The PDK used here is ASAP7 with modified .lib files: the timing, capacitance and power values were changed, while the .lef, .gds and wire RC files are unchanged. All results below are for the modified .lib, and differ from what the original PDK gives.

**src/rtl/id_ex_skid_stage_pkg.sv**
```systemverilog
// Shared pipeline-register definitions: default payload widths and the
// EMPTY/ONE/TWO occupancy encoding used by all skid-buffered stage registers
// (IF/ID, ID/EX, EX/MEM, MEM/WB).
package id_ex_skid_stage_pkg;

  // Default payload widths.
  localparam int unsigned CTRL_W_DEF      = 24;
  localparam int unsigned DATA_W_DEF      = 32;
  localparam int unsigned DEST_W_DEF      = 5;

  // instr, pa, pb, pc, rs_addr all share DATA_W.
  localparam int unsigned NUM_DATA_FIELDS = 5;

  // Occupancy state encoding; the value doubles as the entry count.
  localparam int unsigned STATE_W = 2;
  localparam logic [STATE_W-1:0] ST_EMPTY = 2'd0;
  localparam logic [STATE_W-1:0] ST_ONE   = 2'd1;
  localparam logic [STATE_W-1:0] ST_TWO   = 2'd2;

  // Width of the flattened stage payload.
  function automatic int unsigned payload_width(input int unsigned ctrl_w,
                                                input int unsigned data_w,
                                                input int unsigned dest_w);
    return ctrl_w + NUM_DATA_FIELDS * data_w + dest_w;
  endfunction

endpackage

```
**src/rtl/pipe_skid_buf.sv**
```systemverilog
// Generic two-entry skid buffer: a main register that drives the output and
// one skid register that absorbs an entry while the consumer stalls.
// in_ready depends only on state and reset, never on out_ready.
//
// Ports:
//   clk, reset      clock, synchronous active-high reset
//   flush           discard held and incoming entries
//   in_valid/in_ready/in_data     upstream handshake and payload
//   out_valid/out_ready/out_data  downstream handshake and payload (main reg)
//   occupancy       number of held entries (0..2)
module pipe_skid_buf
  import id_ex_skid_stage_pkg::*;
#(
  parameter int unsigned WIDTH = 8
) (
  input  logic             clk,
  input  logic             reset,
  input  logic             flush,
  input  logic             in_valid,
  output logic             in_ready,
  input  logic [WIDTH-1:0] in_data,
  output logic             out_valid,
  input  logic             out_ready,
  output logic [WIDTH-1:0] out_data,
  output logic [1:0]       occupancy
);

  logic [STATE_W-1:0] state;
  logic [STATE_W-1:0] state_nx;
  logic [WIDTH-1:0]   main_q;
  logic [WIDTH-1:0]   main_nx;
  logic [WIDTH-1:0]   skid_q;
  logic [WIDTH-1:0]   skid_nx;
  logic               xfer_in;
  logic               xfer_out;

  // State and payload registers.
  always_ff @(posedge clk) begin
    if (reset) begin
      state  <= ST_EMPTY;
      main_q <= '0;
      skid_q <= '0;
    end else begin
      state  <= state_nx;
      main_q <= main_nx;
      skid_q <= skid_nx;
    end
  end

  // Handshake decode and next-state / next-payload selection.
  always_comb begin
    state_nx  = state;
    main_nx   = main_q;
    skid_nx   = skid_q;
    in_ready  = (state != ST_TWO) && !reset;
    out_valid = (state != ST_EMPTY);
    xfer_in   = in_valid && in_ready && !flush;
    xfer_out  = out_valid && out_ready;

    case (state)
      ST_EMPTY: begin
        if (xfer_in) begin
          state_nx = ST_ONE;
          main_nx  = in_data;
        end
      end
      ST_ONE: begin
        case ({xfer_in, xfer_out})
          2'b10: begin
            state_nx = ST_TWO;
            skid_nx  = in_data;
          end
          2'b01: state_nx = ST_EMPTY;
          2'b11: main_nx  = in_data;
          default: state_nx = ST_ONE;
        endcase
      end
      ST_TWO: begin
        if (xfer_out) begin
          state_nx = ST_ONE;
          main_nx  = skid_q;
        end
      end
      default: state_nx = ST_EMPTY;
    endcase

    // Squash wins over every transition; a same-cycle consume already happened.
    if (flush) begin
      state_nx = ST_EMPTY;
    end
  end

  assign out_data  = main_q;
  assign occupancy = state;

endmodule

```
**src/rtl/id_ex_skid_stage.sv**
```systemverilog
// ID/EX pipeline register with skid buffering. Thin wrapper that flattens
// the ID payload into one vector for pipe_skid_buf and unpacks it for EX.
// out_ctrl is forced to zero for bubbles so no write/memory enable leaks.
//
// Ports:
//   clk, reset        clock, synchronous active-high reset
//   flush             branch/jump squash of held and incoming entries
//   in_valid/in_ready upstream (ID) handshake
//   in_*              ctrl, instr, pa, pb, pc, rs_addr, dest from ID
//   out_valid/out_ready downstream (EX) handshake
//   out_*             payload to EX
//   occupancy         held entries (0..2)
module id_ex_skid_stage
  import id_ex_skid_stage_pkg::*;
#(
  parameter int unsigned CTRL_W = CTRL_W_DEF,
  parameter int unsigned DATA_W = DATA_W_DEF,
  parameter int unsigned DEST_W = DEST_W_DEF
) (
  input  logic              clk,
  input  logic              reset,
  input  logic              flush,
  input  logic              in_valid,
  output logic              in_ready,
  input  logic [CTRL_W-1:0] in_ctrl,
  input  logic [DATA_W-1:0] in_instr,
  input  logic [DATA_W-1:0] in_pa,
  input  logic [DATA_W-1:0] in_pb,
  input  logic [DATA_W-1:0] in_pc,
  input  logic [DATA_W-1:0] in_rs_addr,
  input  logic [DEST_W-1:0] in_dest,
  output logic              out_valid,
  input  logic              out_ready,
  output logic [CTRL_W-1:0] out_ctrl,
  output logic [DATA_W-1:0] out_instr,
  output logic [DATA_W-1:0] out_pa,
  output logic [DATA_W-1:0] out_pb,
  output logic [DATA_W-1:0] out_pc,
  output logic [DATA_W-1:0] out_rs_addr,
  output logic [DEST_W-1:0] out_dest,
  output logic [1:0]        occupancy
);

  localparam int unsigned PAYLOAD_W = payload_width(CTRL_W, DATA_W, DEST_W);

  logic [PAYLOAD_W-1:0] in_data;
  logic [PAYLOAD_W-1:0] out_data;
  logic [CTRL_W-1:0]    main_ctrl;

  assign in_data = {in_ctrl, in_instr, in_pa, in_pb, in_pc, in_rs_addr, in_dest};

  pipe_skid_buf #(
    .WIDTH (PAYLOAD_W)
  ) u_buf (
    .clk       (clk),
    .reset     (reset),
    .flush     (flush),
    .in_valid  (in_valid),
    .in_ready  (in_ready),
    .in_data   (in_data),
    .out_valid (out_valid),
    .out_ready (out_ready),
    .out_data  (out_data),
    .occupancy (occupancy)
  );

  assign {main_ctrl, out_instr, out_pa, out_pb, out_pc, out_rs_addr, out_dest} = out_data;

  // Bubbles carry no enables; data fields keep the last main value.
  assign out_ctrl = out_valid ? main_ctrl : '0;

endmodule

```
**config.mk**
```make
export PLATFORM = asap7
export DESIGN_NAME = id_ex_skid_stage
export DESIGN_NICKNAME = d
export VERILOG_FILES = /design/src/rtl/id_ex_skid_stage_pkg.sv /design/src/rtl/pipe_skid_buf.sv /design/src/rtl/id_ex_skid_stage.sv
export SDC_FILE = /design/constraint.sdc
export NUM_CORES = 1
export LEC_CHECK = 0
export BC_NLDM_LIB_FILES = /design/modified/asap7sc7p5t_AO_RVT_FF_nldm_211120.lib /design/modified/asap7sc7p5t_INVBUF_RVT_FF_nldm_220122.lib /design/modified/asap7sc7p5t_OA_RVT_FF_nldm_211120.lib /design/modified/asap7sc7p5t_SIMPLE_RVT_FF_nldm_211120.lib /design/modified/asap7sc7p5t_SEQ_RVT_FF_nldm_220123.lib
export BUFFER_PORTS_ARGS = -buffer_cell BUFx2_ASAP7_75t_R
export CAP_MARGIN = 30
export CORE_AREA = 2 2 26.1 26.3
export CORNER = BC
export CTS_BUF_LIST = BUFx16f_ASAP7_75t_R
export CTS_CLUSTER_DIAMETER = 10
export CTS_CLUSTER_SIZE = 10
export DETAILED_ROUTE_END_ITERATION = 16
export DIE_AREA = 0 0 28.1 28.3
export PLACE_DENSITY = 0.68
export SYNTH_ARGS = -nofsm -noshare
export SYNTH_HDL_FRONTEND = slang
export SYNTH_HIERARCHICAL = 1
export SYNTH_MINIMUM_KEEP_SIZE = 0
export SYNTH_SLANG_ARGS = --single-unit
```
**constraint.sdc**
```tcl
# times in ps, capacitances in fF
create_clock -name clk -period 279 [get_ports clk]
set_input_delay 55.8 -clock clk [delete_from_list [all_inputs] [get_ports clk]]
set_output_delay 55.8 -clock clk [all_outputs]
set_load 1 [all_outputs]
```
**asap7_excerpts/config.mk**
```make
# Some lines of asap7/config.mk
# A value set with ?= is a default, which the design's own settings replace.
export DONT_USE_CELLS          = *x1p*_ASAP7* *xp*_ASAP7*
export DONT_USE_CELLS          += SDF* ICG*
export IO_PLACER_H             ?= M4
export IO_PLACER_V             ?= M5
export PLACE_DENSITY ?= 0.60
export MIN_ROUTING_LAYER       ?= M2
export MIN_CLK_ROUTING_LAYER   ?= M4
export MAX_ROUTING_LAYER       ?= M7
```
**asap7_excerpts/tech.lef**
```lef
# Some lines of asap7/lef/asap7_tech_1x_201209.lef
LAYER M1
  TYPE ROUTING ;
  DIRECTION VERTICAL ;
  PITCH 0.036 ;
  WIDTH 0.018 ;
END M1
LAYER M2
  TYPE ROUTING ;
  DIRECTION HORIZONTAL ;
  WIDTH 0.018 ;
  PITCH 0.045 0.036 ;
END M2
LAYER M3
  TYPE ROUTING ;
  DIRECTION VERTICAL ;
  PITCH 0.036 ;
  WIDTH 0.018 ;
END M3
LAYER M4
  TYPE ROUTING ;
  DIRECTION HORIZONTAL ;
  PITCH 0.048 ;
  WIDTH 0.024 ;
END M4
LAYER M5
  TYPE ROUTING ;
  DIRECTION VERTICAL ;
  PITCH 0.048 ;
  WIDTH 0.024 ;
END M5
LAYER M6
  TYPE ROUTING ;
  DIRECTION HORIZONTAL ;
  PITCH 0.064 ;
  WIDTH 0.032 ;
END M6
LAYER M7
  TYPE ROUTING ;
  DIRECTION VERTICAL ;
  PITCH 0.064 ;
  WIDTH 0.032 ;
  TYPE ROUTING ;
  DIRECTION VERTICAL ;
END M7
# Some lines of asap7/lef/asap7sc7p5t_28_R_1x_220121a.lef
SITE asap7sc7p5t
  CLASS CORE ;
  SIZE 0.054 BY 0.270 ;
END asap7sc7p5t
```
**asap7_excerpts/setRC.tcl**
```tcl
# Some lines of asap7/setRC.tcl
# Resistance in kohm and capacitance in fF, per um of wire. Final timing uses extracted values instead.
set_layer_rc -layer M2 -resistance 4.62311E-02 -capacitance 1.84542E-01
set_layer_rc -layer M3 -resistance 3.63251E-02 -capacitance 1.53955E-01
set_layer_rc -layer M4 -resistance 2.03083E-02 -capacitance 1.89434E-01
set_layer_rc -layer M5 -resistance 1.93005E-02 -capacitance 1.71593E-01
set_layer_rc -layer M6 -resistance 1.18619E-02 -capacitance 1.76146E-01
set_layer_rc -layer M7 -resistance 1.25311E-02 -capacitance 1.47030E-01
set_wire_rc -signal -resistance 3.23151E-02 -capacitance 1.73323E-01
set_wire_rc -clock -resistance 5.13971E-02 -capacitance 1.44549E-01
```
**asap7_excerpts/modified/cells.lib**
```liberty
/* modified .lib: these are not the original PDK's values */
/* An excerpt, not the whole library; the values are the modified ones that the flow read. It holds,
   for a selection of cell families, the type with the most instances after synthesis. Some cells of
   the worst setup path after synthesis are included. Delay tables are given for some arcs of that
   path, cut to the rows and columns near its slews and loads. Where several tables fit an arc's
   edges, the slowest sets its delay; tables that set no delay on this path are left out. Further
   tables are examples, with their first few index points only. All files have the units and
   conditions of the first. Other cells, attributes and tables are omitted. */
/* /design/modified/asap7sc7p5t_AO_RVT_FF_nldm_211120.lib (modified) */
library (asap7sc7p5t_AO_RVT_FF_nldm_211120) {
  delay_model : table_lookup;
  capacitive_load_unit (1,ff);
  leakage_power_unit : "1pW";
  time_unit : "1ps";
  voltage_unit : "1V";
  nom_voltage : 0.77;
  lu_table_template (delay_template_7x7_x1) {
    variable_1 : input_net_transition;
    variable_2 : total_output_net_capacitance;
  }
  cell (AO21x1_ASAP7_75t_R) {
    area : 0.08748;
    leakage_power () {
      value : 153.368;
    }
    pin (Y) {
      direction : output;
      function : "(A1 * A2) + (B)";
      timing () {
        related_pin : "A1";
        timing_sense : positive_unate;
        timing_type : combinational;
        cell_rise (delay_template_7x7_x1) {
          index_1 ("5, 10, 20");
          index_2 ("0.72, 1.44, 2.88");
          values ( \
            "6.76803, 8.01658, 10.2529", \
            "7.24993, 8.50053, 10.7339", \
            "8.04782, 9.32129, 11.5784" \
          );
        }
      }
    }
    pin (A1) {
      direction : input;
      capacitance : 0.880411;
      rise_capacitance : 0.880411;
      fall_capacitance : 0.868468;
    }
    pin (A2) {
      direction : input;
      capacitance : 0.900526;
      rise_capacitance : 0.900526;
      fall_capacitance : 0.900281;
    }
    pin (B) {
      direction : input;
      capacitance : 0.900937;
      rise_capacitance : 0.890082;
      fall_capacitance : 0.900937;
    }
  }
}
/* /design/modified/asap7sc7p5t_INVBUF_RVT_FF_nldm_220122.lib (modified) */
library (asap7sc7p5t_INVBUF_RVT_FF_nldm_211120) {
  lu_table_template (delay_template_7x7_x1) {
    variable_1 : input_net_transition;
    variable_2 : total_output_net_capacitance;
  }
  cell (BUFx2_ASAP7_75t_R) {
    area : 0.0729;
    leakage_power () {
      value : 111.333;
    }
    pin (Y) {
      direction : output;
      function : "A";
    }
    pin (A) {
      direction : input;
      capacitance : 0.848252;
      rise_capacitance : 0.848252;
      fall_capacitance : 0.847758;
    }
  }
  cell (BUFx4f_ASAP7_75t_R) {
    area : 0.11664;
    pin (Y) {
      direction : output;
      function : "A";
      timing () {
        related_pin : "A";
        timing_sense : positive_unate;
        timing_type : combinational;
        cell_fall (delay_template_7x7_x1) {
          index_1 ("10, 20");
          index_2 ("5.76, 11.52, 23.04");
          values ( \
            "15.195, 18.6235, 24.9699", \
            "17.9401, 21.3823, 27.6916" \
          );
        }
      }
    }
    pin (A) {
      direction : input;
      capacitance : 1.60223;
      rise_capacitance : 1.60223;
      fall_capacitance : 1.6014;
    }
  }
  cell (INVx1_ASAP7_75t_R) {
    area : 0.04374;
    leakage_power () {
      value : 53.8167;
    }
    pin (Y) {
      direction : output;
      function : "!A";
      timing () {
        related_pin : "A";
        timing_sense : negative_unate;
        timing_type : combinational;
        cell_rise (delay_template_7x7_x1) {
          index_1 ("5, 10");
          index_2 ("0.72, 1.44");
          values ( \
            "3.4492, 4.76071", \
            "4.43076, 5.87751" \
          );
        }
      }
    }
    pin (A) {
      direction : input;
      capacitance : 0.813622;
      rise_capacitance : 0.813577;
      fall_capacitance : 0.813622;
    }
  }
}
/* /design/modified/asap7sc7p5t_OA_RVT_FF_nldm_211120.lib (modified) */
library (asap7sc7p5t_OA_RVT_FF_nldm_211120) {
  lu_table_template (delay_template_7x7_x1) {
    variable_1 : input_net_transition;
    variable_2 : total_output_net_capacitance;
  }
  power_lut_template (power_template_7x7_x1) {
    variable_1 : input_transition_time;
    variable_2 : total_output_net_capacitance;
  }
  cell (OA211x2_ASAP7_75t_R) {
    area : 0.11664;
    leakage_power () {
      value : 221.937;
    }
    pin (Y) {
      direction : output;
      function : "(A1 * B * C) + (A2 * B * C)";
      timing () {
        related_pin : "B";
        timing_sense : positive_unate;
        timing_type : combinational;
        when : "(A1 * !A2 * C)";
        cell_rise (delay_template_7x7_x1) {
          index_1 ("5, 10");
          index_2 ("1.44, 2.88, 5.76");
          values ( \
            "10.7921, 12.3439, 14.9233", \
            "11.3425, 12.8939, 15.4744" \
          );
        }
      }
      internal_power () {
        related_pin : "C";
        when : "(!A1 * A2 * B)";
        rise_power (power_template_7x7_x1) {
          index_1 ("5, 10, 20");
          index_2 ("1.44, 2.88");
          values ( \
            "0.437787, 0.449231", \
            "0.433727, 0.444784", \
            "0.428688, 0.438029" \
          );
        }
      }
    }
    pin (A1) {
      direction : input;
      capacitance : 0.535754;
      rise_capacitance : 0.531273;
      fall_capacitance : 0.535754;
    }
    pin (A2) {
      direction : input;
      capacitance : 0.564715;
      rise_capacitance : 0.564366;
      fall_capacitance : 0.564715;
    }
    pin (B) {
      direction : input;
      capacitance : 0.432647;
      rise_capacitance : 0.432647;
      fall_capacitance : 0.425988;
    }
    pin (C) {
      direction : input;
      capacitance : 0.442788;
      rise_capacitance : 0.442788;
      fall_capacitance : 0.434751;
    }
  }
}
/* /design/modified/asap7sc7p5t_SIMPLE_RVT_FF_nldm_211120.lib (modified) */
library (asap7sc7p5t_SIMPLE_RVT_FF_nldm_250407) {
  lu_table_template (delay_template_7x7) {
    variable_1 : input_net_transition;
    variable_2 : total_output_net_capacitance;
  }
  power_lut_template (power_template_7x7) {
    variable_1 : input_transition_time;
    variable_2 : total_output_net_capacitance;
  }
  cell (AND2x2_ASAP7_75t_R) {
    area : 0.08748;
    cell_leakage_power : 174.554;
    leakage_power () {
      value : 174.554;
    }
    pin (Y) {
      direction : output;
      function : "(A * B)";
      timing () {
        related_pin : "A";
        timing_sense : positive_unate;
        timing_type : combinational;
        cell_rise (delay_template_7x7) {
          index_1 ("5, 10, 20");
          index_2 ("1.44, 2.88, 5.76");
          values ( \
            "9.08908, 10.6454, 13.3301", \
            "9.69575, 11.2506, 13.9317", \
            "10.7785, 12.3415, 15.0306" \
          );
        }
      }
    }
    pin (A) {
      direction : input;
      capacitance : 0.757806;
      rise_capacitance : 0.757806;
      fall_capacitance : 0.742676;
    }
    pin (B) {
      direction : input;
      capacitance : 0.773195;
      rise_capacitance : 0.772026;
      fall_capacitance : 0.773195;
    }
  }
  cell (NAND2x1_ASAP7_75t_R) {
    area : 0.08748;
    cell_leakage_power : 114.646;
    leakage_power () {
      value : 114.646;
    }
    pin (Y) {
      direction : output;
      function : "(!A) + (!B)";
      timing () {
        related_pin : "B";
        timing_sense : negative_unate;
        timing_type : combinational;
        cell_rise (delay_template_7x7) {
          index_1 ("10, 20");
          index_2 ("0.72, 1.44, 2.88");
          values ( \
            "4.37017, 5.55318, 7.77851", \
            "5.62587, 7.1904, 9.66829" \
          );
        }
      }
      internal_power () {
        related_pin : "B";
        rise_power (power_template_7x7) {
          index_1 ("5, 10, 20");
          index_2 ("0.72, 1.44, 2.88");
          values ( \
            "0.261582, 0.285994, 0.30833", \
            "0.238578, 0.259758, 0.284393", \
            "0.230446, 0.243116, 0.260114" \
          );
        }
      }
    }
    pin (A) {
      direction : input;
      capacitance : 1.3703;
      rise_capacitance : 1.3703;
      fall_capacitance : 1.32754;
    }
    pin (B) {
      direction : input;
      capacitance : 1.3723;
      rise_capacitance : 1.37025;
      fall_capacitance : 1.3723;
    }
  }
  cell (NOR2x1_ASAP7_75t_R) {
    area : 0.08748;
    cell_leakage_power : 99.0855;
    leakage_power () {
      value : 99.0855;
    }
    pin (Y) {
      direction : output;
      function : "(!A * !B)";
      timing () {
        related_pin : "A";
        timing_sense : negative_unate;
        timing_type : combinational;
        cell_rise (delay_template_7x7) {
          index_1 ("5, 10");
          index_2 ("0.72, 1.44");
          values ( \
            "5.56019, 7.10824", \
            "6.55892, 8.15638" \
          );
        }
      }
    }
    pin (A) {
      direction : input;
      capacitance : 1.53611;
      rise_capacitance : 1.48438;
      fall_capacitance : 1.53611;
    }
    pin (B) {
      direction : input;
      capacitance : 1.55691;
      rise_capacitance : 1.55691;
      fall_capacitance : 1.55414;
    }
  }
  cell (OR5x1_ASAP7_75t_R) {
    area : 0.11664;
    cell_leakage_power : 96.1979;
    leakage_power () {
      value : 96.1979;
    }
    pin (Y) {
      direction : output;
      function : "(A) + (B) + (C) + (D) + (E)";
      timing () {
        related_pin : "E";
        timing_sense : positive_unate;
        timing_type : combinational;
        cell_fall (delay_template_7x7) {
          index_1 ("5, 10");
          index_2 ("0.72, 1.44, 2.88");
          values ( \
            "28.0424, 30.8682, 35.4532", \
            "28.7861, 31.6049, 36.1995" \
          );
        }
      }
    }
    pin (A) {
      direction : input;
      capacitance : 0.697828;
      rise_capacitance : 0.697828;
      fall_capacitance : 0.695486;
    }
    pin (B) {
      direction : input;
      capacitance : 0.642648;
      rise_capacitance : 0.628633;
      fall_capacitance : 0.642648;
    }
    pin (C) {
      direction : input;
      capacitance : 0.640183;
      rise_capacitance : 0.625488;
      fall_capacitance : 0.640183;
    }
    pin (D) {
      direction : input;
      capacitance : 0.640682;
      rise_capacitance : 0.624846;
      fall_capacitance : 0.640682;
    }
    pin (E) {
      direction : input;
      capacitance : 0.690828;
      rise_capacitance : 0.673983;
      fall_capacitance : 0.690828;
    }
  }
}
/* /design/modified/asap7sc7p5t_SEQ_RVT_FF_nldm_220123.lib (modified) */
library (asap7sc7p5t_SEQ_RVT_FF_nldm_220123) {
  lu_table_template (delay_template_7x7) {
    variable_1 : input_net_transition;
    variable_2 : total_output_net_capacitance;
  }
  power_lut_template (passive_power_template_7x1) {
    variable_1 : input_transition_time;
  }
  cell (DFFHQNx1_ASAP7_75t_R) {
    area : 0.2916;
    leakage_power () {
      value : 239.61;
    }
    pin (QN) {
      direction : output;
      function : "IQN";
      timing () {
        related_pin : "CLK";
        timing_sense : non_unate;
        timing_type : rising_edge;
        cell_rise (delay_template_7x7) {
          index_1 ("5, 10, 20");
          index_2 ("0.72, 1.44, 2.88");
          values ( \
            "31.7296, 34.861, 39.9809", \
            "33.2081, 36.3021, 41.4279", \
            "35.6182, 38.7515, 43.8705" \
          );
        }
      }
    }
    pin (CLK) {
      direction : input;
      capacitance : 0.741254;
      rise_capacitance : 0.734778;
      fall_capacitance : 0.741254;
      internal_power () {
        when : "(!D * !QN)";
        fall_power (passive_power_template_7x1) {
          index_1 ("5, 10");
          values ( \
            "1.03651, 1.02815" \
          );
        }
      }
    }
    pin (D) {
      direction : input;
      capacitance : 0.882317;
      rise_capacitance : 0.882317;
      fall_capacitance : 0.879344;
    }
    ff (IQN,IQNN) {
      clocked_on : "CLK";
      next_state : "!D";
    }
  }
}
```
Results with the modified .lib:
The excerpt's cells in the synthesized netlist
Cells by type
  INVx1: number 382, area of all instances 16.709 um^2
  DFFHQNx1: number 380, area of all instances 110.808 um^2
  OA211x2: number 378, area of all instances 44.090 um^2
  NAND2x1: number 193, area of all instances 16.884 um^2
  AO21x1: number 190, area of all instances 16.621 um^2
  NOR2x1: number 190, area of all instances 16.621 um^2
  BUFx2: number 169, area of all instances 12.320 um^2
  AND2x2: number 28, area of all instances 2.449 um^2
  BUFx4f: number 14, area of all instances 1.633 um^2
  OR5x1: number 1, area of all instances 0.117 um^2
  types not in the excerpt (10): number 202, area of all instances 20.937 um^2
  total: number 2127, area of all instances 259.189 um^2

Cell delays on the worst setup path before layout
Ideal clock, no wire load.
Launch
  path type: input to register
  arrival at the input port: 55.8 ps
Arcs
  OR2x2: timing arc B -> Y, edge in and out fall -> fall, input transition 0.0 ps, output load 1.76 fF, cell delay 13.6 ps, arrival at the output 69.4 ps
  OR5x1: timing arc E -> Y, edge in and out fall -> fall, input transition 8.4 ps, output load 1.02 fF, cell delay 29.7 ps, arrival at the output 99.1 ps
  BUFx5: timing arc A -> Y, edge in and out fall -> fall, input transition 11.6 ps, output load 14.06 fF, cell delay 22.8 ps, arrival at the output 122.0 ps
  BUFx6f: timing arc A -> Y, edge in and out fall -> fall, input transition 17.3 ps, output load 9.98 fF, cell delay 17.5 ps, arrival at the output 139.5 ps
  BUFx4f: timing arc A -> Y, edge in and out fall -> fall, input transition 11.0 ps, output load 13.72 fF, cell delay 20.1 ps, arrival at the output 159.6 ps
  NAND2x1: timing arc B -> Y, edge in and out fall -> rise, input transition 18.5 ps, output load 0.43 fF, cell delay 4.8 ps, arrival at the output 164.4 ps
  OA211x2: timing arc B -> Y, edge in and out rise -> rise, input transition 6.3 ps, output load 0.88 fF, cell delay 10.3 ps, arrival at the output 174.7 ps
End of the path
  arrival: 174.7 ps
  required time: 265.0 ps
  slack: 90.3 ps

Results with the modified .lib:
==> flow_summary_export.csv <==
group,metric,value,unit
synth,netlist_area,259.2,µm²
synth,ys_seq_area_share,42.75,%
finish,final_cell_mix,"BUFx2, INVx1, OA211x2, DFFHQNx1, NAND2x1",
run_status,status,"finished with violations",
finish,synthToLayoutAreaGrowth,19.63,%
sta,whs,5.412,ps
clock_tree,clk_pin_slew,9,ps
clock_tree,cts_tree,"done",
finish,instances_no_fill,2746,
grt,grt_pass1_wl,9935,µm
die,pin_count,387,
grt,m2_usage,22.03,%
die,start_util,44.89,%
grt,grt_max_degree,107,
sta,fmax,3736,MHz
sta,finalCritPeriodShare,95.94,%
placement,gp_congestion,0.5651,
routing,viasPerCell,7.264,
grt,grt_busiest_layer,"M2",
synth,synthAdderAreaFrac,0,%
routing,wl_m2,2611,µm
placement,numPortBuffers,386,
sta,setup_viol,0,
sta,relSlewSlack,-6.819,%
die,fp.coreArea,577.4,µm²
synth,netlist_instances,2127,
sta,rsz0062_at_grt,"no",
die,die-area,795.2,µm²
sta,final-max-slew-violation-count,57,
routing,ant_nets,0,
synth,synth_simple_gate_area_share,13.99,%
worst_setup_path,critical_path_class,"reg2out",
clock_tree,cts.sinks,380,
grt,grtUsagem3,17.47,%
finish,nets,2752,
routing,wl,6512,µm
routing,route.detailed.drc,0,
synth,synth_comb_area_leader,"compound AO/OA/AOI/OAI gates",
clock_tree,root_buffer,"BUFx16f",
worst_setup_path,cp-end-kind,"primary output",
placement,dp_cells,2554,
finish,layout-drive-gt1-share,47.86,%
grt,grt-ovfl-total,0,
placement,dp_hpwl,4311,µm
die,rows,89,
routing,wl_m4,755,µm
sta,hold_viol_final,0,
clock_tree,cts_buffer_depth,3,
run_status,violations,"max-slew violations",
power_and_ir_drop,p_per_area,21310,nW/µm²
die,die_h,28.30,µm
sta,finClkSkew,6.606,ps
routing,dr.pass1.iters,4,
synth,ys_ff_latch,380,
synth,syn_area_per_cell,0.1219,µm²
sta,finalSetupTns,0,ps
finish,fillCellCount,2865,
flow_run,max_cap_viol_count,0,
clock_tree,clock_latency,64,ps
power_and_ir_drop,vdd.ir_drop.worst,10.32,mV
sta,worst_pin_slew,341.8,ps
routing,wl_per_cell,2.371,µm
grt,grt_pass1_vias,18230,
min_path,min_path_type,"in2reg",
routing,route.m3.wl,2864,µm
power_and_ir_drop,power_leakage,346.1,nW
routing,drtIter0Drc,752,
routing,vias,19950,
synth,yosys_warnings,33,
synth,synth-compound-area-share,31.05,%
clock_tree,htree_levels,2,
worst_setup_path,cp.arrival,212,ps
finish,layout_commonest_cell,"BUFx2",
clock_tree,cts_buffers,44,
worst_setup_path,crit_path_start_kind,"flip-flop",
worst_setup_path,cp_max_fo,73,
synth,yosys.cell_types.count,20,
die,die_w,28.10,µm
synth,synth_xor_area_share,0,%
synth,syn_nets,2321,
grt,use_m4,4.112,%
worst_setup_path,worst_ep_required_time,223,ps
sta,min_period,267.7,ps
finish,antenna_cells,0,
grt,grt_use_total,9.391,%
-- power by group --
group / leakage (nW) / switching, mW / internal [mW]
logic: 226 / 0.261 / 0.368
registers: 99.6 / 0.0460 / 3.04
clock network: 20.3 / 1.19 / 1.70
-- through the flow --
| stage | total power, mW | instance area (µm²) | utilization (%) | setup slack (ps) |
|---|---|---|---|---|
| floorplan | 3.577 | 259.2 | - | 90.30 |
| global placement | 3.734 | 284.0 | 49.19 | 43.67 |
| detailed placement | 3.737 | 284.0 | 49.19 | 41.25 |
| CTS | 6.626 | 309.2 | 53.54 | 16.24 |
| global route | 6.718 | 310.1 | 53.70 | 0.9125 |
| finish | 6.607 | 310.1 | 53.70 | 11.32 |
-- Yosys cell counts --
| library cell | number | area [µm²] |
|---|---|---|
| BUFx12f | 1 | 0.2624 |
| BUFx3 | 2 | 0.1750 |
| BUFx2 | 169 | 12.32 |
| NAND2x1 | 193 | 16.88 |
| OA211x2 | 378 | 44.09 |
| OR5x1 | 1 | 0.1166 |
| OR2x2 | 1 | 0.08748 |
| AO22x1 | 1 | 0.1312 |
| OAI21x1 | 1 | 0.1166 |
| OR4x1 | 1 | 0.1021 |
| NOR2x1 | 190 | 16.62 |
| BUFx5 | 1 | 0.1166 |
| AO21x1 | 190 | 16.62 |
| BUFx4f | 14 | 1.633 |
| DFFHQNx1 | 380 | 110.8 |
| BUFx6f | 3 | 0.4374 |
| AND2x2 | 28 | 2.449 |
| OA21x2 | 190 | 19.39 |
| INVx1 | 382 | 16.71 |
| AO32x1 | 1 | 0.1166 |
-- final timing paths --
kind | start | to | slack (ps) | cells after the start
worst max-delay path | u_buf/occupancy[1] | occupancy[1] | 11 | 3
worst min-delay path | in_pb[23] | u_buf/skid_q[92] | 5 | 2
worst max register to register | u_buf/occupancy[1] | u_buf/out_data[48] | 25 | 6
worst min register to register | u_buf/skid_q[60] | u_buf/out_data[60] | 41 | 3
-- kinds of logic after synthesis --
logic type	after synthesis
AND/OR/NAND/NOR	414
buffers and inverters	572
flip-flops	380
AO/OA/AOI/OAI	761
-- final cells by class --
type	instances	area [µm²]	area share [%]
inverters	382	16.77	5.408
well taps	178	5.190	1.674
multi-input cells	1175	116.8	37.68
repair buffers	575	44.56	14.37
clock inverters	9	0.8019	0.2586
clock buffers	47	15.08	4.862
flip-flops and latches	380	110.9	35.75
-- repair_timing --
item                                    4_1_cts  5_1_grt
resized for setup                             0        6
endpoints found under the hold margin       127        6
setup buffers                                 0        3
endpoints found under the setup margin        0        1
hold buffers                                127        6
-- layer usage --
layer	vias up	share of wire [%]
M1	7826	-
M2	10580	40
M3	1287	44
M4	251	12
M5	2	4.3
M6	0	0
M7	-	0
-- critical path: stages, from the launching register on --
cell and delay, ps:
DFFHQNx2 47, INVx3 10, BUFx12f 15, BUFx6f 31
-- sequential cells by signal, summed over array words and instances, names as in the netlist --
name             flops
u_buf/occupancy      2
u_buf/out_data     189
u_buf/skid_q       189
Power figures use the tool's default switching activity.
